### src/rtl/silife_loader_pkg.sv
// Shared types and constants for the silife grid loader.
//   loader_state_e      : frame-decoding FSM states
//   CMD_WRITE/CMD_READ  : value of the command bit that follows the start bit
//   ROW_ADDR_FRAME_BITS : row-address field length on the wire
package silife_loader_pkg;

  typedef enum logic [2:0] {
    ST_IDLE,
    ST_CONFIGURE,
    ST_CMD,
    ST_SEG_ADDR,
    ST_ROW_ADDR,
    ST_WRITE,
    ST_READ,
    ST_IGNORE
  } loader_state_e;

  localparam logic CMD_WRITE = 1'b0;
  localparam logic CMD_READ  = 1'b1;

  localparam int ROW_ADDR_FRAME_BITS = 16;

endpackage

### src/rtl/silife_sync_edge.sv
// Pin synchroniser with edge detection.
//   clk, reset : system clock, asynchronous active-high reset
//   i_pin      : asynchronous pin
//   o_sync     : pin after STAGES flops (reset value RESET_VAL)
//   o_rise     : one-clk strobe on a synchronised 0->1 transition
//   o_fall     : one-clk strobe on a synchronised 1->0 transition
module silife_sync_edge
  import silife_loader_pkg::*;
#(
  parameter int   STAGES    = 2,
  parameter logic RESET_VAL = 1'b0
) (
  input  logic clk,
  input  logic reset,
  input  logic i_pin,
  output logic o_sync,
  output logic o_rise,
  output logic o_fall
);

  logic [STAGES-1:0] sync_q, sync_d;
  logic              past_q, past_d;

  always_comb begin
    sync_d = {sync_q[STAGES-2:0], i_pin};
    past_d = sync_q[STAGES-1];
  end

  always_ff @(posedge clk or posedge reset) begin
    if (reset) begin
      sync_q <= {STAGES{RESET_VAL}};
      past_q <= RESET_VAL;
    end else begin
      sync_q <= sync_d;
      past_q <= past_d;
    end
  end

  assign o_sync = sync_q[STAGES-1];
  assign o_rise = o_sync & ~past_q;
  assign o_fall = ~o_sync & past_q;

endmodule

### src/rtl/silife_grid_loader_rw.sv
// Serial grid loader with segment addressing, row wrap and optional read-back.
//   clk, reset          : system clock, asynchronous active-high reset
//   i_load_cs/clk/data  : serial frame pins (cs active low), asynchronous
//   o_load_data         : registered serial out / daisy-chain pass-through
//   i_row_cells         : grid cell states of row o_row_select
//   o_selected          : this segment addressed and in Write/Read
//   o_row_select        : row being written or read
//   o_set_cells         : one-clk set pulses
//   o_clear_cells       : one-clk clear pulses
//   o_dbg_local_address : configured segment address
// Build option: define SILIFE_LOADER_READBACK_EN to include the Read state,
// shadow row and i_row_cells sampling; otherwise read commands are ignored.
module silife_grid_loader_rw
  import silife_loader_pkg::*;
#(
  parameter int WIDTH       = 32,
  parameter int HEIGHT      = 32,
  parameter int SEG_BITS    = 15,
  parameter int SYNC_STAGES = 2
) (
  input  logic                      clk,
  input  logic                      reset,
  input  logic                      i_load_cs,
  input  logic                      i_load_clk,
  input  logic                      i_load_data,
  output logic                      o_load_data,
  input  logic [WIDTH-1:0]          i_row_cells,
  output logic                      o_selected,
  output logic [$clog2(HEIGHT)-1:0] o_row_select,
  output logic [WIDTH-1:0]          o_set_cells,
  output logic [WIDTH-1:0]          o_clear_cells,
  output logic [SEG_BITS-1:0]       o_dbg_local_address
);

  localparam int ROW_W = $clog2(HEIGHT);
  localparam int IDX_W = $clog2(WIDTH);
  localparam int MAXF  = (SEG_BITS > ROW_ADDR_FRAME_BITS) ? SEG_BITS : ROW_ADDR_FRAME_BITS;
  localparam int CNT_W = $clog2(MAXF + 1);

  logic cs_s, clk_rise, clk_fall, data_s;
  logic [1:0] unused_cs_edges, unused_data_edges;
  logic       unused_clk_sync;

  silife_sync_edge #(.STAGES(SYNC_STAGES), .RESET_VAL(1'b1)) u_sync_cs (
    .clk(clk), .reset(reset), .i_pin(i_load_cs),
    .o_sync(cs_s), .o_rise(unused_cs_edges[0]), .o_fall(unused_cs_edges[1]));
  silife_sync_edge #(.STAGES(SYNC_STAGES), .RESET_VAL(1'b0)) u_sync_clk (
    .clk(clk), .reset(reset), .i_pin(i_load_clk),
    .o_sync(unused_clk_sync), .o_rise(clk_rise), .o_fall(clk_fall));
  silife_sync_edge #(.STAGES(SYNC_STAGES), .RESET_VAL(1'b0)) u_sync_data (
    .clk(clk), .reset(reset), .i_pin(i_load_data),
    .o_sync(data_s), .o_rise(unused_data_edges[0]), .o_fall(unused_data_edges[1]));

  loader_state_e       state_q, state_d;
  logic [SEG_BITS-1:0] local_q, local_d;
  logic [SEG_BITS-1:0] seg_q, seg_d;
  logic [CNT_W-1:0]    bit_cnt_q, bit_cnt_d;
  logic [ROW_W-1:0]    row_q, row_d, row_sel_q, row_sel_d;
  logic [IDX_W-1:0]    idx_q, idx_d;
  logic                cmd_q, cmd_d;
  logic                req_vld_q, req_vld_d, req_bit_q, req_bit_d;
  logic [IDX_W-1:0]    req_idx_q, req_idx_d;
  logic [ROW_W-1:0]    req_row_q, req_row_d;
  logic [WIDTH-1:0]    set_q, set_d, clr_q, clr_d, onehot;
  logic                out_q, out_d;
  logic                sel;
  logic                last_row_bit;

  assign sel          = (seg_q == local_q) || (&seg_q);
  assign last_row_bit = (bit_cnt_q == CNT_W'(ROW_ADDR_FRAME_BITS - 1));
  assign onehot       = {{(WIDTH-1){1'b0}}, 1'b1} << req_idx_q;

`ifdef SILIFE_LOADER_READBACK_EN
  logic [WIDTH-1:0] shadow_q;
  logic [1:0]       shd_cnt_q, shd_cnt_d;
  logic             shd_evt;

  // A new row becomes visible on o_row_select two clks after the event and
  // i_row_cells settles one clk after that, hence the 3-clk countdown.
  assign shd_evt = clk_rise && !cs_s &&
                   ((state_q == ST_ROW_ADDR && last_row_bit && cmd_q == CMD_READ) ||
                    (state_q == ST_READ && (&idx_q)));

  always_comb begin
    shd_cnt_d = shd_cnt_q;
    if (cs_s)                  shd_cnt_d = 2'd0;
    else if (shd_evt)          shd_cnt_d = 2'd3;
    else if (shd_cnt_q != 2'd0) shd_cnt_d = shd_cnt_q - 2'd1;
  end

  always_ff @(posedge clk or posedge reset) begin
    if (reset) shd_cnt_q <= 2'd0;
    else       shd_cnt_q <= shd_cnt_d;
  end

  always_ff @(posedge clk) begin
    if (shd_cnt_q == 2'd1) shadow_q <= i_row_cells;
  end
`else
  logic unused_row_cells, unused_clk_fall;
  assign unused_row_cells = ^i_row_cells;
  assign unused_clk_fall  = clk_fall;
`endif

  // Frame decoding: one serial bit per synchronised rise; cs high aborts.
  always_comb begin
    state_d   = state_q;
    local_d   = local_q;
    seg_d     = seg_q;
    bit_cnt_d = bit_cnt_q;
    row_d     = row_q;
    idx_d     = idx_q;
    cmd_d     = cmd_q;
    req_vld_d = 1'b0;
    req_bit_d = data_s;
    req_idx_d = idx_q;
    req_row_d = row_q;
    if (cs_s) begin
      state_d   = ST_IDLE;
      seg_d     = '0;
      bit_cnt_d = '0;
      row_d     = '0;
      idx_d     = '0;
      cmd_d     = CMD_WRITE;
    end else if (clk_rise) begin
      unique case (state_q)
        ST_IDLE:      state_d = data_s ? ST_CONFIGURE : ST_CMD;
        ST_CONFIGURE: if (data_s) local_d = local_q + SEG_BITS'(1);
        ST_CMD: begin
          cmd_d     = data_s;
          bit_cnt_d = '0;
`ifdef SILIFE_LOADER_READBACK_EN
          state_d   = ST_SEG_ADDR;
`else
          state_d   = (data_s == CMD_READ) ? ST_IGNORE : ST_SEG_ADDR;
`endif
        end
        ST_SEG_ADDR: begin
          seg_d = {data_s, seg_q[SEG_BITS-1:1]};
          if (bit_cnt_q == CNT_W'(SEG_BITS - 1)) begin
            bit_cnt_d = '0;
            state_d   = ST_ROW_ADDR;
          end else begin
            bit_cnt_d = bit_cnt_q + CNT_W'(1);
          end
        end
        ST_ROW_ADDR: begin
          // Address bits beyond the grid height are discarded.
          for (int i = 0; i < ROW_W; i++)
            if (bit_cnt_q == CNT_W'(i)) row_d[i] = data_s;
          if (last_row_bit) begin
            bit_cnt_d = '0;
            idx_d     = '0;
            state_d   = (cmd_q == CMD_READ) ? ST_READ : ST_WRITE;
          end else begin
            bit_cnt_d = bit_cnt_q + CNT_W'(1);
          end
        end
        ST_WRITE, ST_READ: begin
          req_vld_d = (state_q == ST_WRITE) && sel;
          idx_d     = idx_q + IDX_W'(1);
          if (&idx_q) row_d = row_q + ROW_W'(1);
        end
        default: ;
      endcase
    end
  end

  // Pulse stage and serial-out register.
  always_comb begin
    set_d     = '0;
    clr_d     = '0;
    if (req_vld_q && !cs_s) begin
      if (req_bit_q) set_d = onehot;
      else           clr_d = onehot;
    end
    // Hold the row of an in-flight pulse so it lines up with its row select.
    row_sel_d = req_vld_q ? req_row_q : row_q;
    out_d     = data_s;
    if (state_q == ST_CONFIGURE) out_d = 1'b1;
`ifdef SILIFE_LOADER_READBACK_EN
    else if (state_q == ST_READ && sel) out_d = clk_fall ? shadow_q[idx_q] : out_q;
`endif
  end

  always_ff @(posedge clk or posedge reset) begin
    if (reset) begin
      state_q   <= ST_IDLE;
      local_q   <= '0;
      seg_q     <= '0;
      bit_cnt_q <= '0;
      row_q     <= '0;
      idx_q     <= '0;
      cmd_q     <= CMD_WRITE;
      req_vld_q <= 1'b0;
      set_q     <= '0;
      clr_q     <= '0;
      row_sel_q <= '0;
      out_q     <= 1'b1;
    end else begin
      state_q   <= state_d;
      local_q   <= local_d;
      seg_q     <= seg_d;
      bit_cnt_q <= bit_cnt_d;
      row_q     <= row_d;
      idx_q     <= idx_d;
      cmd_q     <= cmd_d;
      req_vld_q <= req_vld_d;
      set_q     <= set_d;
      clr_q     <= clr_d;
      row_sel_q <= row_sel_d;
      out_q     <= out_d;
    end
  end

  always_ff @(posedge clk) begin
    req_bit_q <= req_bit_d;
    req_idx_q <= req_idx_d;
    req_row_q <= req_row_d;
  end

  assign o_set_cells         = cs_s ? '0 : set_q;
  assign o_clear_cells       = cs_s ? '0 : clr_q;
  assign o_row_select        = row_sel_q;
  assign o_load_data         = out_q;
  assign o_selected          = sel && (state_q == ST_WRITE || state_q == ST_READ);
  assign o_dbg_local_address = local_q;

endmodule

### config.mk
export PLATFORM = ihp-sg13g2
export DESIGN_NAME = silife_grid_loader_rw
export DESIGN_NICKNAME = d
export VERILOG_FILES = /design/src/rtl/silife_loader_pkg.sv /design/src/rtl/silife_sync_edge.sv /design/src/rtl/silife_grid_loader_rw.sv
export SDC_FILE = /design/constraint.sdc
export NUM_CORES = 1
export LEC_CHECK = 0
export ABC_AREA = 1
export BUFFER_PORTS_ARGS = -buffer_cell sg13g2_buf_4
export CAP_MARGIN = 20
export CORE_ASPECT_RATIO = 1.75
export CORE_MARGIN = 20
export CORE_UTILIZATION = 55
export CTS_BUF_LIST = sg13g2_buf_8 sg13g2_buf_16
export DETAILED_ROUTE_END_ITERATION = 10
export PLACE_DENSITY_LB_ADDON = 0.15
export SYNTH_ARGS = -nofsm -noshare
export SYNTH_HDL_FRONTEND = slang
export SYNTH_SLANG_ARGS = --single-unit
### constraint.sdc
create_clock -name clk -period 4.7 [get_ports clk]
set_input_delay 0.47 -clock clk [delete_from_list [all_inputs] [get_ports clk]]
set_output_delay 0.47 -clock clk [all_outputs]
set_load 0.01 [all_outputs]
==> impl_metrics.yaml, run 1 <==
route:
  drc: 0
  postRouteAntennaNets: 0
  route.vias.total: 5141
  post_drt_wl_per_cell_um: 24.1
  viasPerCell: 5.91
  first_pass_iters: 4
  first_iter_violations: 323
  routed_wl_um: 21000
clock_network:
  cts.root.buffer_cell: "buf_8"
  hold_buffers: 0
  cts_buffer_depth: 3
  htreeDepth: 5
  insertion_delay_ps: 370
  cts_buffers: 49
  cts_resized: 0
  cts_tree: "built"
  cts_sinks: 138
  postCtsSetupBuffers: 0
  clk_pin_slew_ps: 20
sta:
  slew-limit-headroom_pct: 80.2
  period_share_pct: 47.2
  setup_viol: 0
  worst_pin_slew_ps: 497
  setup_tns_ps: 0
  fin_skew_ps: 9.64
  max_freq_mhz: 451
  finalHoldViolCount: 0
  rsz0062_at_grt: "false"
  whs_ps: 191
  fanout_violations: 1
  drv_slew: 0
  period_minus_slack_ps: 2220
  layout_setup_ws_ps: 2480
placed_design:
  post-place-ws_ps: 2790
  io_buffers: 90
  place_inst: 811
  dpl.hpwl_um: 15800
  gp_congestion: 0.512
critical_path:
  critPathRequiredTime_ps: 4230
  cp-start-kind: "register"
  cp_max_fo: 8
  timing.critical_path.arrival_ps: 1750
  path_class: "register to output port"
  worstSetupEndpointType: "output port"
final_layout:
  num_antenna_cells: 0
  nFillCells: 862
  synthToLayoutAreaGrowth_pct: 27.0
  final_common_cell: "dfrbpq_1"
  nets: 899
  drive_gt1_share_pct: 18.9
  final_cell_mix: "138 x dfrbpq_1, 130 x nand2_1, 117 x inv_1"
  instances_no_fill: 870
floorplanning:
  die_w_um: 149
  die_y_um: 230
  initial_utilization_pct: 56.7
  nWellTaps: 0
  ios: 123
  fp.coreArea_um2: 20000
  dieArea_um2: 34100
  rows: 49
global_route:
  grt_max_degree: 17
  grt_pass1_vias: 4865
  grt_pass1_wl_um: 32900
  antenna_found_initial: 0
  gr-total-overflow: 0
  track_usage_pct: 8.61
synthesis:
  ys_warn_count: 1
  syn_inst: 690
  syn-cell-area_um2: 11300
  ys_types: 29
  syn_avg_cell_area_um2: 16.4
  synth_seq_area_share_pct: 59.6
  yosys_register_bits: 138
power_and_ir_drop:
  vdd_ir_drop_max_uv: 3970
  powerDensity_nw_per_um2: 218
  power.total_w: 0.00314
  p_leak_nw: 464
run:
  cap_viol_max_count: 0
hold_path:
  hold_class: "register to register"
outcome:
  violations: "fanout limit"
  status: "finished with violations"
critical path, stage by stage (launching register included):
cell and delay [ps]:
dfrbpq_1 230, buf_1 180, buf_1 200, buf_1 190, buf_1 180, buf_1 180
nand2_1 90, inv_1 50, buf_4 100
final timing paths:
check	end	start	cells after the start	slack [ps]
setup / recovery	o_clear_cells[2]	u_sync_cs.sync_q[1]	8	2480
hold / removal	u_sync_clk.sync_q[1]	u_sync_clk.sync_q[0]	0	190
setup reg to reg	clr_q[30]	u_sync_cs.sync_q[1]	6	3110
hold reg to reg	u_sync_clk.sync_q[1]	u_sync_clk.sync_q[0]	0	190
max in group asynchronous	set_q[10]	reset	7	3180
min in group asynchronous	u_sync_data.sync_q[1]	reset	3	520
cells in the mapped netlist:
master	number	share of area [%]
a21oi_1	16	1.3
and2_1	2	0.16
and3_1	1	0.11
buf_1	28	1.8
buf_2	1	0.080
buf_8	2	0.42
dfrbpq_1	138	60
inv_1	107	5.1
inv_2	2	0.13
inv_4	1	0.096
mux2_1	4	0.64
nand2_1	130	8.3
nand2_2	5	0.48
nand2b_1	4	0.32
nand2b_2	3	0.38
nand3_1	38	3.0
nand3b_1	3	0.34
nand4_1	15	1.4
nor2_1	54	3.5
nor2_2	8	0.77
nor2b_1	10	0.80
nor2b_2	3	0.34
nor3_1	45	3.6
nor3_2	3	0.43
nor4_1	1	0.096
o21ai_1	35	2.8
tiehi	1	0.064
xnor2_1	23	2.9
xor2_1	7	0.90
sequential cells by signal, summed over array words and instances (netlist names), 2 cells and up:
signal,flops
state_q,3
req_idx_q,5
clr_q,32
seg_q,15
o_dbg_local_address,15
idx_q,5
req_row_q,5
u_sync_cs.sync_q,2
set_q,32
bit_cnt_q,5
u_sync_data.sync_q,2
u_sync_clk.sync_q,2
o_row_select,5
req_row_d,5
layer usage:
layer | wire length, µm | track usage, %
Metal2 | 12100 | 25.9
Metal3 | 7470 | 10.3
Metal4 | 1410 | 0.246
Metal5 | 0 | 0
power breakdown:
group          switching (W)  internal (W)
sequential         0.0000129       0.00162
clock               0.000416       0.00101
combinational      0.0000485     0.0000289
metrics by stage:
step	instance area, µm²	util, %
6_report	14400	71.9
5_1_grt	14400	71.9
4_1_cts	14400	71.9
3_5_place_dp	12800	64.2
3_3_place_gp	12800	64.2
2_1_floorplan	11400	-
kinds of logic after synthesis:
logic type                Yosys count  synth area share, %
muxes                               4                0.640
xor gates and xnor gates           30                 3.84
and+or+nand+nor                   325                 24.1
buffers and inverters             141                 7.65
AOI/OAI and AO/OA                  51                 4.08
DFF                               138                 59.6
other                               1               0.0640
final cells by class:
type / count / area (µm²) / area share [%]
flip-flops and latches: 138 / 6760 / 47.0
multi-input cells: 410 / 3700 / 25.7
inverters: 110 / 608 / 4.22
clock buffers: 49 / 1500 / 10.5
repair buffers: 142 / 1680 / 11.7
tie cells: 11 / 79.8 / 0.555
clock inverters: 10 / 54.4 / 0.378
No activity file was read; power rests on OpenSTA's default activity.
==> run 2, diff against run 1 <==
- clock period: 4.7 -> 2.1 ns (I/O delays scaled with it)
==> impl_metrics.yaml, run 2 (synthesis gave the netlist of run 1 again) <==
global_route:
  gr-total-overflow: 0
  grt_max_degree: 17
  grt_pass1_wl_um: 33400
  grt_pass1_vias: 4919
  track_usage_pct: 8.80
  antenna_found_initial: 0
final_layout:
  final_cell_mix: "138 x dfrbpq_1, 130 x nand2_1, 116 x inv_1"
  final_area_um2: 14500
  synthToLayoutAreaGrowth_pct: 27.7
  instances_no_fill: 876
  drive_gt1_share_pct: 19.2
  top_regs: "clr_q: 32 flops, set_q: 32 flops"
  num_antenna_cells: 0
  final_common_cell: "dfrbpq_1"
  nFillCells: 884
  nets: 905
floorplanning:
  nWellTaps: 0
  die_w_um: 149
  initial_utilization_pct: 56.7
  rows: 49
  fp.coreArea_um2: 20000
  dieArea_um2: 34100
  ios: 123
  die_y_um: 230
route:
  viasPerCell: 5.80
  first_pass_iters: 5
  route.vias.total: 5084
  post_drt_wl_per_cell_um: 24.1
  drc: 0
  routed_wl_um: 21100
  postRouteAntennaNets: 0
  first_iter_violations: 322
critical_path:
  path_class: "register to output port"
  cp_slowest_cell: "dfrbpq_1"
  crit_chain: "buf_1, buf_1, buf_1, buf_1, nand2_1, inv_1, buf_4"
  worstSetupEndpointType: "output port"
  critPathRequiredTime_ps: 1890
  cpPeakStageDelay_ps: 280
  cpMostUsedCell: "buf_1"
  cp_max_fo: 8
  timing.critical_path.arrival_ps: 1540
  cp-start-kind: "register"
power_and_ir_drop:
  vdd_ir_drop_max_uv: 7460
  power.internal_w: 0.00596
  powerDensity_nw_per_um2: 485
  swShare_pct: 15.1
  clkPwrFrac_pct: 45.4
  pwr-share-seq_pct: 52.0
  p_switching_w: 0.00106
  p_leak_nw: 458
  combPwrFrac_pct: 2.6
sta:
  fin_skew_ps: 4.37
  drv_slew: 0
  slew-limit-headroom_pct: 80.3
  period_minus_slack_ps: 1750
  fanout_violations: 1
  max_freq_mhz: 572
  period_share_pct: 83.3
  setup_tns_ps: 0
  worst_pin_slew_ps: 493
  rsz0062_at_grt: "false"
  finalHoldViolCount: 0
  setup_viol: 0
clock_network:
  cts_resized: 0
  htreeDepth: 5
  postCtsSetupBuffers: 0
  cts_buffers: 49
  insertion_delay_ps: 360
  cts_sinks: 138
  cts.root.buffer_cell: "buf_8"
  cts_tree: "built"
  clk_pin_slew_ps: 20
  cts_buffer_depth: 3
placed_design:
  dpl.hpwl_um: 16200
  gp_congestion: 0.517
  io_buffers: 90
  place_inst: 814
  place_area_um2: 12900
run:
  cap_viol_max_count: 0
outcome:
  status: "finished with violations"
  violations: "fanout limit"
hold_path:
  hold_class: "register to register"
-- run 2: cell count changes in the layout (fill, tap and decap cells not counted) --
cell | previous run | this run
inv_2 | 2 | 3
inv_1 | 117 | 116
buf_2 | 0 | 2
dlygate4sd3_1 | 0 | 3
buf_4 | 90 | 91
-- run 2: area by class of cell --
| class | count | area [µm²] | area share [%] |
|---|---|---|---|
| Clock inverter | 10 | 54.4 | 0.376 |
| Clock buffer | 49 | 1500 | 10.4 |
| Multi-Input combinational cell | 410 | 3700 | 25.6 |
| Timing Repair Buffer | 148 | 1770 | 12.2 |
| Tie cell | 11 | 79.8 | 0.552 |
| Sequential cell | 138 | 6760 | 46.7 |
| Inverter | 110 | 610 | 4.21 |
-- run 2: final timing paths --
kind	start	endpoint	slack, ps	cells past startpoint
worst max register to register	u_sync_cs.sync_q[1]	seg_q[7]	620	6
min in group asynchronous	reset	set_q[31]	250	3
worst min register to register	u_sync_data.sync_q[0]	u_sync_data.sync_q[1]	190	0
max in group asynchronous	reset	clr_q[16]	1330	5
worst min-delay path	u_sync_data.sync_q[0]	u_sync_data.sync_q[1]	190	0
worst max-delay path	u_sync_cs.sync_q[1]	o_set_cells[10]	350	7
-- run 2: critical path, delay by kind of cell, from the launching register on --
family,cells,cell delay [ps]
buffers and inverters,6,810
and+or+nand+nor,1,90
DFF,1,280
-- run 2: repair_timing --
item,4_1_cts,5_1_grt
hold endpoints to repair,3,0
hold buffers,3,0
endpoints found under the setup margin,0,0
-- run 2: power groups by stage --
stage	clock [W]	combinational, W	sequential, W
finish	0.00319	0.000179	0.00365
global route	0.00336	0.000199	0.00365
CTS	0.00322	0.000180	0.00365
detailed placement	0	0.000174	0.00368
global placement	0	0.000169	0.00368
floorplan	0	0.000113	0.00367
-- run 2: stage by stage --
| stage | util (%) | hold WS (ps) | total power, W | setup WS, ps |
|---|---|---|---|---|
| final | 72.4 | 191 | 0.00702 | 352 |
| after global routing | 72.4 | 195 | 0.00721 | 146 |
| after CTS | 72.4 | 194 | 0.00705 | 290 |
| after detailed placement | 64.3 | 187 | 0.00385 | 624 |
| after global placement | 64.3 | 184 | 0.00385 | 629 |
| after floorplan | - | 184 | 0.00379 | 570 |
-- run 2: per-layer routing --
layer | vias up | GRT usage [%] | wire (µm)
Metal4 | 6 | 0.232 | 1360
Metal1 | 2633 | - | -
Metal2 | 2256 | 27.0 | 12400
Metal5 | - | 0 | 50
Metal3 | 189 | 10.2 | 7310
==> run 3, diff against run 2 <==
- ABC_AREA: 1 -> 0
- CORE_UTILIZATION: 55 -> 50
- clock period: 2.1 -> 1.5 ns (I/O delays scaled with it)
==> impl_metrics.yaml, run 3 <==
outcome:
  status: "finished with violations"
  violations: "fanout limit"
placed_design:
  gp_congestion: 0.527
  dpl.hpwl_um: 14800
  place_area_um2: 12800
  io_buffers: 90
synthesis:
  synth.largest_area_cell: "dfrbpq_1"
  synth_ff_type: "dfrbpq_1"
  ys_warn_count: 1
  synth_seq_area_share_pct: 59.7
  syn_avg_cell_area_um2: 18.3
  synth_area_leaders: "dfrbpq_1 60%, and2_1 6.2%, nor2_1 3.7%, nor3_1 3.1%, xnor2_1 3.1%"
  yosysMostFrequentCell: "dfrbpq_1"
  syn-cell-area_um2: 11300
  ys_types: 35
  yosys_register_bits: 138
  synth_top_area_share_pct: 59.7
  syn_inst: 619
  synth.top_cells.by_count: "138 x dfrbpq_1, 77 x and2_1, 57 x nor2_1"
route:
  first_pass_iters: 4
  postRouteAntennaNets: 0
  viasPerCell: 5.95
  drc: 0
  route.vias.total: 4816
  post_drt_wl_per_cell_um: 25.0
  first_iter_violations: 284
  routed_wl_um: 20200
final_layout:
  final_common_cell: "dfrbpq_1"
  drive_gt1_share_pct: 21.8
  num_antenna_cells: 0
  top_regs: "clr_q: 32 flops, set_q: 32 flops"
  final_util_pct: 66.4
  synthToLayoutAreaGrowth_pct: 28.0
  final_cell_mix: "122 x dfrbpq_1, 89 x buf_4, 77 x and2_1"
  final_area_um2: 14500
  nets: 838
critical_path:
  timing.critical_path.arrival_ps: 1300
  path_class: "register to output port"
  cp_max_fo: 4
  cp-start-kind: "register"
  worstSetupEndpointType: "output port"
  critPathRequiredTime_ps: 1350
floorplanning:
  ios: 123
  fp.coreArea_um2: 21800
  die_w_um: 154
  die_y_um: 239
  rows: 51
  nWellTaps: 0
  initial_utilization_pct: 51.9
  dieArea_um2: 36800
sta:
  fanout_violations: 1
  max_freq_mhz: 690
  slew-limit-headroom_pct: 88.1
  worst_pin_slew_ps: 298
  rsz0062_at_grt: "true"
  drv_slew: 0
  period_share_pct: 96.7
  setup_viol: 0
  finalHoldViolCount: 0
  whs_ps: 38.9
  fin_skew_ps: 12.2
  period_minus_slack_ps: 1450
power_and_ir_drop:
  p_leak_nw: 581
  power.total_w: 0.00980
  vdd_ir_drop_max_uv: 11000
  powerDensity_nw_per_um2: 676
clock_network:
  cts_buffers: 49
  htreeDepth: 5
  cts_sinks: 138
  insertion_delay_ps: 370
  cts.root.buffer_cell: "buf_8"
  cts_tree: "built"
  clk_pin_slew_ps: 20
  cts_buffer_depth: 3
global_route:
  antenna_found_initial: 0
  grt_pass1_wl_um: 32300
  track_usage_pct: 7.62
  grt_max_degree: 17
  grt_pass1_vias: 4732
  gr-total-overflow: 0
run:
  cap_viol_max_count: 0
hold_path:
  hold_class: "input pin to asynchronous set/reset pin"
-- run 3: cell type report --
class / instances / area [µm²]
Fill cell: 995 / 7340
Sequential cell: 138 / 6790
Multi-Input combinational cell: 402 / 3960
Timing Repair Buffer: 168 / 1940
Clock buffer: 49 / 1500
Inverter: 31 / 171
Tie cell: 11 / 79.8
Clock inverter: 10 / 54.4
-- run 3: metrics by stage --
| stage | cells | setup slack [ps] | TNS (ps) |
|---|---|---|---|
| floorplan | 629 | 29.8 | 0 |
| global placement | 742 | 165 | 0 |
| detailed placement | 742 | 144 | 0 |
| CTS | 804 | 1.69 | 0 |
| global route | 809 | -27.8 | -28.4 |
| finish | 809 | 49.8 | 0 |
-- run 3: path summary, 6_finish.rpt --
check / start / end / slack, ps / cells past startpoint
hold / removal: reset / seg_q[11] / 40 / 2
max in group asynchronous: reset / o_dbg_local_address[1] / 950 / 4
setup / recovery: seg_q[7] / o_selected / 50 / 6
setup reg to reg: state_q[0] / idx_q[1] / 140 / 7
min in group clk: u_sync_clk.sync_q[0] / u_sync_clk.sync_q[1] / 190 / 0
hold reg to reg: u_sync_clk.sync_q[0] / u_sync_clk.sync_q[1] / 190 / 0
-- run 3: cell families after synthesis --
| kind of cell | count (synthesis) | share of synthesized area (%) |
|---|---|---|
| simple gates | 289 | 22.8 |
| buf+inv | 78 | 5.45 |
| flops | 138 | 59.7 |
| mux | 7 | 1.12 |
| other cells | 1 | 0.0641 |
| compound gates | 73 | 6.66 |
| xor+xnor | 33 | 4.23 |
-- run 3: per-layer routing --
layer,share of wire [%],vias to the layer above,wire length (µm),track usage [%]
Metal3,38,92,7740,9.93
Metal2,59,2198,12000,21.5
Metal5,0,-,0,0
Metal4,2.6,0,517,0.515
Metal1,-,2526,-,-
-- run 3: where the power goes --
part,internal [W],switching (W)
logic,0.000103,0.000148
clock network,0.00317,0.00129
registers,0.00505,0.0000334
total,0.00833,0.00147
-- run 3: repair_timing --
action | 4_1_cts | 5_1_grt
resized for setup | 17 | 11
hold endpoints to repair | 3 | 0
pin swaps | 3 | 6
endpoints found under the setup margin | 17 | 17
hold buffers | 3 | 0
setup buffers | 0 | 5
-- run 3: critical path, stage by stage (launching register included) --
cell and delay [ps]:
dfrbpq_1 220, xnor2_1 120, nand4_1 150, nor4_2 180
nor2_2 90, nor2b_2 80, buf_8 90
